--- config.mk ---
export PLATFORM = ihp-sg13g2
export DESIGN_NAME = board_reader
export DESIGN_NICKNAME = d
export VERILOG_FILES = /design/src/rtl/board_reader_pkg.sv /design/src/rtl/board_cell_mux.sv /design/src/rtl/board_reader.sv
export SDC_FILE = /design/constraint.sdc
export NUM_CORES = 1
export LEC_CHECK = 0
export BUFFER_PORTS_ARGS = -buffer_cell sg13g2_buf_2
export CAP_MARGIN = 40
export CORE_ASPECT_RATIO = 0.5
export CORE_UTILIZATION = 50
export DETAILED_ROUTE_END_ITERATION = 7
export PLACE_DENSITY = 0.81
export SETUP_SLACK_MARGIN = 0.02
export SLEW_MARGIN = 5
export SYNTH_ARGS = -nofsm -noshare
export SYNTH_HDL_FRONTEND = slang
export SYNTH_HIERARCHICAL = 1
export SYNTH_SLANG_ARGS = --single-unit
--- constraint.sdc ---
create_clock -name clk -period 1.7 [get_ports clk]
set_input_delay 0.17 -clock clk [delete_from_list [all_inputs] [get_ports clk]]
set_output_delay 0.17 -clock clk [all_outputs]
set_load 0.05 [all_outputs]
--- src/rtl/board_reader_pkg.sv ---
// ---------------------------------------------------------------------------
// board_reader_pkg
// Shared constants and types for the board readout block:
//   - board geometry (11x11 board, 121 cells, 242 plane bits)
//   - cell codes reported on out_cell
//   - game status codes captured into snap_status
//   - FSM state type used by board_reader
//   - cell_code(): packs the two plane bits of one cell into a cell code
// ---------------------------------------------------------------------------
package board_reader_pkg;

  localparam int BOARD_DIM   = 11;
  localparam int BOARD_CELLS = 121;
  localparam int BOARD_BITS  = 242;

  // Address of the final cell of a readout.
  localparam logic [7:0] LAST_ADDR = 8'd120;
  // Offset of the player1 plane inside the chessboard vector.
  localparam logic [7:0] P1_OFFSET = 8'd121;

  // Cell codes: bit0 = player0 plane, bit1 = player1 plane.
  localparam logic [1:0] CELL_EMPTY   = 2'd0;
  localparam logic [1:0] CELL_P0      = 2'd1;
  localparam logic [1:0] CELL_P1      = 2'd2;
  localparam logic [1:0] CELL_ILLEGAL = 2'd3;

  // Game status codes.
  localparam logic [1:0] GS_PROCESSING = 2'd0;
  localparam logic [1:0] GS_P0_WIN     = 2'd1;
  localparam logic [1:0] GS_P1_WIN     = 2'd2;
  localparam logic [1:0] GS_TIE        = 2'd3;

  typedef enum logic [1:0] {
    ST_IDLE   = 2'd0,
    ST_STREAM = 2'd1,
    ST_DONE   = 2'd2
  } state_e;

  // Both plane bits set yields CELL_ILLEGAL naturally.
  function automatic logic [1:0] cell_code(input logic p0_bit, input logic p1_bit);
    return {p1_bit, p0_bit};
  endfunction

endpackage

--- src/rtl/board_cell_mux.sv ---
// ---------------------------------------------------------------------------
// board_cell_mux
// Combinational selection of one cell from the board snapshot.
// Ports:
//   board_i [241:0] : snapshot planes, player0 bits 0..120, player1 bits 121..241
//   win_i   [120:0] : snapshot winning-line mask (all zero when not built)
//   addr_i  [7:0]   : cell index 0..120
//   cell_o  [1:0]   : {player1 bit, player0 bit} of the addressed cell
//   win_o           : win mask bit of the addressed cell
// Addresses beyond the board return an empty, non-winning cell.
// ---------------------------------------------------------------------------
module board_cell_mux
  import board_reader_pkg::*;
(
  input  logic [241:0] board_i,
  input  logic [120:0] win_i,
  input  logic [7:0]   addr_i,
  output logic [1:0]   cell_o,
  output logic         win_o
);

  // Select the two plane bits and the win bit at addr_i.
  always_comb begin
    cell_o = CELL_EMPTY;
    win_o  = 1'b0;
    if (addr_i <= LAST_ADDR) begin
      // addr_i <= 120, so addr_i + 121 <= 241 fits in 8 bits and addr_i fits in 7.
      cell_o = cell_code(board_i[addr_i], board_i[addr_i + P1_OFFSET]);
      win_o  = win_i[addr_i[6:0]];
    end else begin
      cell_o = CELL_EMPTY;
      win_o  = 1'b0;
    end
  end

endmodule

--- src/rtl/board_reader.sv ---
// ---------------------------------------------------------------------------
// board_reader
// Snapshots an 11x11 two-player board on start and streams it out one cell
// per accepted beat (valid/ready), addresses 0..120, followed by a one-cycle
// done pulse.
// Ports:
//   clk, rst          : clock, synchronous active-high reset
//   start             : readout request, honoured only in IDLE
//   chessboard [241:0]: player0 plane (0..120) then player1 plane (121..241)
//   win_board  [120:0]: winning-line mask
//   game_status [1:0] : game status, captured at snapshot into snap_status
//   busy              : readout in progress
//   out_valid/out_ready: beat handshake
//   out_addr [7:0]    : cell index of the current beat
//   out_cell [1:0]    : cell code of the current beat
//   out_win           : win mask bit of the current beat
//   out_last          : current beat is cell 120
//   snap_status [1:0] : game_status captured at the last snapshot
//   done              : one-cycle pulse after the final beat
// Configuration:
//   BOARD_READER_WIN_EN : when defined, win_board is snapshotted and driven on
//   out_win; otherwise no win register exists and out_win is constant 0.
// ---------------------------------------------------------------------------
module board_reader
  import board_reader_pkg::*;
(
  input  logic         clk,
  input  logic         rst,
  input  logic         start,
  input  logic [241:0] chessboard,
  input  logic [120:0] win_board,
  input  logic [1:0]   game_status,
  output logic         busy,
  output logic         out_valid,
  input  logic         out_ready,
  output logic [7:0]   out_addr,
  output logic [1:0]   out_cell,
  output logic         out_win,
  output logic         out_last,
  output logic [1:0]   snap_status,
  output logic         done
);

  state_e       state_q,       state_d;
  logic [7:0]   addr_q,        addr_d;
  logic [241:0] snap_board_q,  snap_board_d;
  logic [1:0]   snap_status_q, snap_status_d;
  logic [120:0] win_sel_s;
  logic [1:0]   mux_cell_s;
  logic         mux_win_s;
  logic         streaming_s;
  logic         xfer_s;

`ifdef BOARD_READER_WIN_EN
  logic [120:0] snap_win_q, snap_win_d;

  // Win mask snapshot register.
  always_ff @(posedge clk) begin
    if (rst) begin
      snap_win_q <= 121'd0;
    end else begin
      snap_win_q <= snap_win_d;
    end
  end

  // Capture win_board only on an accepted start.
  always_comb begin
    snap_win_d = snap_win_q;
    if ((state_q == ST_IDLE) && start) begin
      snap_win_d = win_board;
    end else begin
      snap_win_d = snap_win_q;
    end
  end

  assign win_sel_s = snap_win_q;
`else
  // win_board is intentionally left unconnected in this build.
  logic unused_win_board_s;
  assign unused_win_board_s = ^win_board;
  assign win_sel_s          = 121'd0;
`endif

  assign streaming_s = (state_q == ST_STREAM);
  assign xfer_s      = streaming_s && out_ready;

  // State, address and snapshot registers.
  always_ff @(posedge clk) begin
    if (rst) begin
      state_q       <= ST_IDLE;
      addr_q        <= 8'd0;
      snap_board_q  <= 242'd0;
      snap_status_q <= 2'd0;
    end else begin
      state_q       <= state_d;
      addr_q        <= addr_d;
      snap_board_q  <= snap_board_d;
      snap_status_q <= snap_status_d;
    end
  end

  // Next-state, address counter and snapshot capture.
  always_comb begin
    state_d       = state_q;
    addr_d        = addr_q;
    snap_board_d  = snap_board_q;
    snap_status_d = snap_status_q;
    case (state_q)
      ST_IDLE: begin
        if (start) begin
          state_d       = ST_STREAM;
          addr_d        = 8'd0;
          snap_board_d  = chessboard;
          snap_status_d = game_status;
        end else begin
          state_d = ST_IDLE;
        end
      end
      ST_STREAM: begin
        // start is not looked at here, so a start during the stream
        // (including on the final transfer) is dropped.
        if (xfer_s) begin
          if (addr_q == LAST_ADDR) begin
            state_d = ST_DONE;
            addr_d  = 8'd0;
          end else begin
            addr_d = addr_q + 8'd1;
          end
        end else begin
          addr_d = addr_q;
        end
      end
      ST_DONE: begin
        state_d = ST_IDLE;
      end
      default: begin
        state_d = ST_IDLE;
        addr_d  = 8'd0;
      end
    endcase
  end

  board_cell_mux u_cell_mux (
    .board_i (snap_board_q),
    .win_i   (win_sel_s),
    .addr_i  (addr_q),
    .cell_o  (mux_cell_s),
    .win_o   (mux_win_s)
  );

  // Output decode; beat fields are forced to zero whenever no beat is offered.
  always_comb begin
    busy        = streaming_s;
    out_valid   = streaming_s;
    done        = (state_q == ST_DONE);
    snap_status = snap_status_q;
    if (streaming_s) begin
      out_addr = addr_q;
      out_cell = mux_cell_s;
      out_win  = mux_win_s;
      out_last = (addr_q == LAST_ADDR);
    end else begin
      out_addr = 8'd0;
      out_cell = CELL_EMPTY;
      out_win  = 1'b0;
      out_last = 1'b0;
    end
  end

endmodule

==> results of run 1 <==
-- layer usage --
layer,global-route usage,wire length (um),vias to the layer above
Metal3,0.141,21400,278
Metal5,0,0,-
Metal4,0.000424,1600,0
Metal2,0.287,34200,5488
Metal1,-,-,6783
-- synth_stat cells, drive strengths merged, types with 6 or more instances --
master  number  area share
a21o        10      0.0048
a21oi      271       0.093
a221oi      10      0.0055
a22oi       24      0.0098
and2        17      0.0058
buf        139       0.065
dfrbpq     254        0.47
inv         14      0.0035
mux2        41       0.028
mux4        82        0.12
nand2      505        0.14
nand2b      18      0.0064
nand3       21      0.0072
nand3b      15      0.0072
nor2        34      0.0099
nor2b       11      0.0039
nor3         7      0.0024
o21ai       22      0.0075
xnor2        6      0.0033
-- kinds of logic after synthesis --
family / count (synthesis) / synth area share
buf+inv: 153 / 0.0684
other cells: 2 / 0.000549
compound gates: 337 / 0.121
mux: 123 / 0.146
flops: 254 / 0.470
simple gates: 646 / 0.189
xor+xnor: 8 / 0.00439
-- cells in the final DEF, fill, tap and decap left out, drive strengths merged, types with 22 or more instances in the layout --
| cell type | netlist | final |
|---|---|---|
| dfrbpq | 254 | 254 |
| tiehi | 1 | 254 |
| a21oi | 271 | 271 |
| nand2 | 505 | 505 |
| nor2 | 34 | 34 |
| tielo | 1 | 121 |
| mux2 | 41 | 41 |
| mux4 | 82 | 82 |
| a22oi | 24 | 24 |
| buf | 139 | 568 |
| o21ai | 22 | 22 |
-- area by class of cell --
class,count,share of cell area
clock inverters,1,0.000211
clock buffers,41,0.0541
repair buffers,527,0.146
inverters,14,0.00269
flip-flops and latches,254,0.362
tie cells,375,0.0792
multi-input cells,1114,0.356
-- per-stage QoR --
stage	utilization	hold WS (ns)	cell area (um2)	worst slack [ns]
after CTS	0.665	0.0426	34300	-0.307
after detailed placement	0.626	0.290	32300	-0.0701
after floorplan	-	0.276	29200	0.166
after global routing	0.666	0.0484	34400	-0.452
final	0.666	0.0822	34400	-0.291
after global placement	0.626	0.282	32300	-0.0662
-- final timing paths --
| check | end | depth (start not counted) |
|---|---|---|
| worst max register to register | snap_board_q[45] | 7 |
| worst max-delay path | out_cell[1] | 11 |
| worst min-delay path | snap_board_q[4] | 3 |
| worst min register to register | snap_board_q[17] | 2 |
-- flip-flops by register name, indices dropped and copies added (netlist names) --
signal        cells
snap_board_q    242
addr_q            8
state_q           2
snap_status       2
-- critical path, delay by kind of cell, from the launching register on --
kind | cells | cell delay, ns
compound gates | 5 | 0.67
buf+inv | 3 | 0.35
flops | 1 | 0.20
simple gates | 3 | 0.33
-- power by group --
| group | switching, W | internal [W] |
|---|---|---|
| registers | 0.000122 | 0.00851 |
| logic | 0.000847 | 0.000901 |
| clock network | 0.00179 | 0.00351 |
-- timing repair --
action                                 CTS  global route
setup endpoints to repair                2             3
gates resized for setup                 18             5
pin swaps                                7             4
cloned                                   0             0
endpoints found under the hold margin    0             0
hold buffers                             0             0
setup buffers                            3             1
==> results.md, run 1 <==
- Max_cap viols: 0
- R2r setup slk: 0.34 ns
- Multi-input gate area: 0.0122 mm2
- Share of cells above drive strength 1: 0.167
- Die Ht: 198 um
- Pwr dens: 457 mW/mm2
- Worst-path clk slew: 0.02 ns
- Maximum vdd drop: 20,900 uV
- WS Path Type: flop to output port
- Leak: 1290 nW
- Antenna-violating nets left: 0
- Max-fanout violation count: 0
- Worst skew pair latency: 0.26 ns
- Post-synthesis cell type count: 39
- Syn Std Cell Area: 0.0265 mm2
- Final period utilization: 1.17
- TritonCTS Buffers: 41
- #FFs+latches synth: 254
- Critical Path Start Type: flop
- Crit path cell chain: buf_8 -> nand3_1 -> a221oi_1 -> buf_4 -> nor2b_1 -> a221oi_1 -> a21o_1 -> a22oi_1 -> o21ai_1 -> and2_1 -> buf_8
- Crit-path max FO: 8
- Slew @ Worst Pin: 0.406 ns
- CTS H-Tree Depth: 3
- Vias: 12,549
- Reg-to-reg startpoint: state_q[0]
- Setup TNS: -0.515 ns
- Failing checks: setup timing
- Max Fclk: 502 MHz
- Placeable Area: 0.0516 mm2
- Syn_area_per_cell: 17.4 um2
- Placer congestion estimate: 0.507
- DR iter-0 viols: 763
- Initial antenna violation count: 0
- CTS tree: built
- DR DRC count: 0
- Tap cell count: 0
- Pre-antenna DRT Iters: 5
- Sequential area share after synthesis: 0.470
- Nets: 2,696
- Diode count: 0
- Die ar.: 0.0712 mm2
- Status: complete, but fails checks
- Sequential standard cell area: 0.0125 mm2
- Finished Layout Cells: 2,326
- Post-DR wirelength/cell: 24.6 um
- Post-synthesis instance total: 1,523
- Total power: 0.0157 W
- Starting Density: 0.513
- Vias in the first global route: 12,808
- Most used DFF post-synth: dfrbpq_1
- Via density: 5.40
- Gr usage total: 0.103
- Max-slew headroom: 0.838
- Endpoints failing hold: 0
- DP Cell Count: 2,280
- Crit-path max cell delay: 0.22 ns
- Total I/O pin count: 386
- CTS Sinks: 254
- Fill count: 2,512
- First-pass GRT wire length: 88,300 um
- Worst Path Required: 1.53 ns
- Clk root buf: buf_16
- Ys Warns: 4
- Master of the slowest instance on the critical path: a221oi_1
- RSZ-0062 raised after global routing: true
- Min setup slack post-route: -0.291 ns
- Worst path arrival time: 1.82 ns
- Skew final: 0.00642 ns
- Element type at the critical path end: output port
- Area Overhead vs Synth: 29.9%
- CP Launch Point: addr_q[0]
- Die X: 360 um
- HP Start: chessboard[4]
- DP HPWL: 46,300 um
- Max clock buf depth: 3
- Min cycle time layout: 1.99 ns
- Largest net degree at the start of global routing: 9
- Final setup viols: 2
- Rows: 42
- Max Slew Vio Count: 0
- Worst Hold Class: primary input to flop
- Grt total ovfl: 0
- WL final: 57,200 um
- PortBufs: 263
Note: power is estimated with default switching activity, not from simulation.
==> run 2, diff against run 1 <==
- PLACE_DENSITY: 0.81 -> 0.82
==> results.md, run 2 (same netlist as run 1, synthesis figures left out) <==
- Status: complete, but fails checks
- Failing checks: setup timing
- Most frequent cells in the layout: 504 x nand2_1, 287 x buf_2, 270 x a21oi_1
- Diode count: 0
- RSZ-0062 raised after global routing: true
- Most common cell after layout, fill and taps aside: nand2_1
- Max_cap viols: 0
- Largest register FFs: 242
- Hold buffers post-CTS: 0
- Tap cell count: 0
- Max-slew headroom: 0.854
- Starting Density: 0.513
- Via density: 5.46
- Area Overhead vs Synth: 29.9%
- Final period utilization: 1.17
- WL final: 57,900 um
- Reg2Reg Depth: 7
- Nets: 2,693
- Share of cells above drive strength 1: 0.173
- Max clock buf depth: 3
- Min setup slack post-route: -0.288 ns
- Skew final: 0.00434 ns
- Placeable Area: 0.0516 mm2
- Finished Cell Area: 0.0344 mm2
- Grt total ovfl: 0
- Reg-to-reg startpoint: state_q[0]
- Pwr dens: 456 mW/mm2
- PortBufs: 263
- Leak: 1300 nW
- R2r setup slk: 0.28 ns
- Maximum vdd drop: 17,900 uV
- Vias in the first global route: 13,183
- FF-to-FF End: snap_board_q[45]
- TritonCTS Buffers: 41
- Largest regs: snap_board_q x242, addr_q x8
- Initial antenna violation count: 0
- CTS tree: built
- Worst Hold Class: primary input to flop
- Largest net degree at the start of global routing: 9
- CP Launch Point: addr_q[0]
- Final setup viols: 2
- Total I/O pin count: 386
- Die ar.: 0.0712 mm2
- Element type at the critical path end: output port
- Biggest register: snap_board_q
- Die X: 360 um
- Worst Path Required: 1.53 ns
- Die Ht: 198 um
- Setup crit end: out_cell[1]
- Gr usage total: 0.106
- DP HPWL: 46,600 um
- Slew @ Worst Pin: 0.367 ns
- Crit-path max FO: 7
- DR iter-0 viols: 695
- First-pass GRT wire length: 90,500 um
- Critical Path Start Type: flop
- DR DRC count: 0
- Max-fanout violation count: 0
- Pre-antenna DRT Iters: 5
- Worst path arrival time: 1.82 ns
- Post-DR wirelength/cell: 24.9 um
- Antenna-violating nets left: 0
- Post-DP Area: 0.0322 mm2
- Max Slew Vio Count: 0
- Setup WS pre-CTS: -0.132 ns
- Vias: 12,673
- Endpoints failing hold: 0
- Worst-path clk slew: 0.02 ns
- CTS H-Tree Depth: 3
- Placer congestion estimate: 0.507
- CTS Sinks: 254
- Min cycle time layout: 1.99 ns
- Max Fclk: 503 MHz
- Worst skew pair latency: 0.26 ns
- Clk root buf: buf_16
- Rows: 42
- WS Path Type: flop to output port
run 2: cell types whose count changed in the layout (fill, tap and decap cells not counted), sizes merged:
cell  change
buf       -3
run 2: repair_timing:
action / in CTS / in global routing
resized for setup: 22 / 5
endpoints found under the setup margin: 3 / 3
gates cloned: 0 / 0
setup buffers: 15 / 4
pin swaps: 10 / 10
run 2: how the worst min path moves through the flow:
stage	startpoint	end	slack, ns	cells past startpoint
floorplan	snap_board_q[131]	snap_board_q[131]	0.28	2
global route	chessboard[145]	snap_board_q[145]	0.05	3
detailed placement	snap_board_q[5]	snap_board_q[5]	0.29	2
global placement	snap_board_q[225]	snap_board_q[225]	0.28	2
finish	chessboard[145]	snap_board_q[145]	0.08	3
CTS	chessboard[32]	snap_board_q[32]	0.04	3
run 2: layout make-up:
type                       count  area (um2)
inverter                      14        94.3
clock inverter                 1        7.26
clock buffer                  41        1860
fill                        2473       17200
multi-input combinational   1114       12200
tie                          375        2720
timing repair buffer         524        5000
sequential                   254       12500
run 2: metrics by stage:
step                total power [W]  hold slack, ns  instances  utilization  setup TNS, ns
global placement             0.0103           0.284       2263        0.624        -0.0995
CTS                          0.0157          0.0400       2320        0.666         -0.589
global route                 0.0161          0.0463       2323        0.666         -0.831
finish                       0.0157          0.0830       2323        0.666         -0.555
detailed placement           0.0104           0.286       2263        0.624         -0.189
floorplan                   0.00986           0.276       1896            -              0
run 2: routing by layer:
layer | vias up | wire (um) | GRT usage
Metal1 | 6775 | - | -
Metal5 | - | 12 | 0
Metal4 | 2 | 1770 | 0.000545
Metal3 | 329 | 21900 | 0.147
Metal2 | 5567 | 34300 | 0.293
run 2: report_power, final:
group / internal (W) / switching (W)
clock network: 0.00351 / 0.00179
registers: 0.00851 / 0.000123
logic: 0.000885 / 0.000847
run 2: worst max-delay path, cell delays in order, from the launching register on:
cell	delay, ns
dfrbpq_2	0.20
buf_8	0.09
nand3_1	0.11
a221oi_1	0.24
buf_2	0.17
nor2b_2	0.12
a221oi_1	0.08
a21o_1	0.14
a22oi_1	0.12
o21ai_1	0.08
and2_2	0.12
buf_8	0.09
==> run 3, diff against run 2 <==
- CORE_ASPECT_RATIO: 0.5 -> 0.7
==> results.md, run 3 (same netlist as run 1, synthesis figures left out) <==
- Skew final: 0.00889 ns
- Slew @ Worst Pin: 0.417 ns
- Final period utilization: 1.22
- Leak: 1310 nW
- Max-fanout violation count: 0
- DR DRC count: 0
- Min cycle time layout: 2.07 ns
- Share of cells above drive strength 1: 0.177
- Via density: 5.52
- Top Layer Used: Metal5
- Status: complete, but fails checks
- Most frequent cells in the layout: 504 x nand2_1, 299 x buf_2, 268 x a21oi_1
- Antenna-violating nets left: 0
- CP Launch Point: addr_q[0]
- First-pass GRT wire length: 94,900 um
- Element type at the critical path end: output port
- Tap cell count: 0
- Max clock buf depth: 3
- HP Start: chessboard[62]
- Starting Density: 0.510
- Crit-path max FO: 7
- CTS Sinks: 254
- FF-to-FF End: addr_q[7]
- Failing checks: setup timing
- Die ar.: 0.0705 mm2
- PortBufs: 263
- Largest register FFs: 242
- Die X: 310 um
- Pwr dens: 447 mW/mm2
- Clk root buf: buf_8
- Worst Hold Class: primary input to flop
- Routed wl Metal4: 1640 um
- Vias in the first global route: 13,523
- Area Overhead vs Synth: 29.9%
- R2r setup slk: 0.26 ns
- Vias: 12,875
- Largest regs: snap_board_q x242, addr_q x8
- Worst-path clk slew: 0.03 ns
- Grt total ovfl: 0
- Endpoints failing hold: 0
- Biggest register: snap_board_q
- Setup WS pre-CTS: -0.126 ns
- Reg2Reg Depth: 8
- Sequential standard cell area: 0.0124 mm2
- Min setup slack post-route: -0.371 ns
- Worst Path Required: 1.53 ns
- Placeable Area: 0.0519 mm2
- Critical Path Start Type: flop
- Maximum vdd drop: 8260 uV
- Final setup viols: 2
- Max Fclk: 483 MHz
- Max_cap viols: 0
- Nets: 2,703
- Setup TNS: -0.646 ns
- RSZ-0062 raised after global routing: true
- WS Path Type: flop to output port
- Total I/O pin count: 386
- Max-slew headroom: 0.834
- DR iter-0 viols: 632
- WL final: 62,400 um
- Metal2 wire length: 33,300 um
- Routed wl Metal3: 27,400 um
- Multi-input gate area: 0.0122 mm2
- Placer congestion estimate: 0.555
- Largest net degree at the start of global routing: 9
- Rows: 50
- Gr usage total: 0.114
- DP HPWL: 50,900 um
- Reg-to-reg startpoint: addr_q[0]
- Hold Path Depth: 3
- Worst path arrival time: 1.90 ns
- Fill count: 2,529
- TritonCTS Buffers: 41
- Total power: 0.0154 W
- Max Slew Vio Count: 0
- Worst skew pair latency: 0.30 ns
- Post-DR wirelength/cell: 26.7 um
- Die Ht: 227 um
- CTS tree: built
- CTS H-Tree Depth: 3
- Initial antenna violation count: 0
- Diode count: 0
- Hold EP: snap_board_q[62]
- Pre-antenna DRT Iters: 4
- Most common cell after layout, fill and taps aside: nand2_1
## run 3: cell count changes in the layout (fill, tap and decap cells not counted), sizes merged
cell  previous run  this run
buf            565       575
## run 3: where the power goes
part	internal, W	total [W]	switching [W]
Sequential	0.00851	0.00864	0.000127
Combinational	0.000938	0.00183	0.000888
Clock	0.00312	0.00489	0.00177
Total	0.0126	0.0154	0.00278
## run 3: per-layer routing
layer / global-route usage / vias up
Metal5: 0 / -
Metal4: 0.00239 / 2
Metal3: 0.182 / 273
Metal2: 0.282 / 5805
Metal1: - / 6795
## run 3: through the flow
stage	std cells	util	hold slack, ns	instance area (um2)
finish	2333	0.662	0.0413	34400
global route	2333	0.662	0.00759	34400
CTS	2331	0.661	0.0106	34300
detailed placement	2280	0.624	0.291	32400
global placement	2280	0.624	0.283	32400
floorplan	1896	-	0.276	29200
## run 3: repair_timing
item	4_1_cts	5_1_grt
setup endpoints to repair	3	3
hold buffers	0	0
gates resized for setup	30	8
setup buffers	9	2
pin swaps	10	5
## run 3: worst max-delay path by stage
stage	to	slack (ns)
floorplan	out_cell[1]	0.17
global placement	out_cell[1]	-0.08
detailed placement	out_cell[1]	-0.13
CTS	out_cell[1]	-0.35
global route	out_cell[1]	-0.47
finish	out_cell[1]	-0.37
## run 3: layout make-up
type | instances | area share
tie | 375 | 0.0792
clock buffer | 41 | 0.0484
multi-input combinational | 1114 | 0.356
sequential | 254 | 0.362
inverter | 14 | 0.00275
timing repair buffer | 534 | 0.151
clock inverter | 1 | 0.000211
## run 3: worst max-delay path, stage by stage (launching register included)
cell      delay [ns]
dfrbpq_2        0.20
buf_8           0.10
buf_4           0.10
mux2_1          0.14
mux2_1          0.12
a22oi_1         0.12
a21o_1          0.14
a221oi_1        0.13
o21ai_1         0.08
o21ai_1         0.21
and2_1          0.16
buf_8           0.09
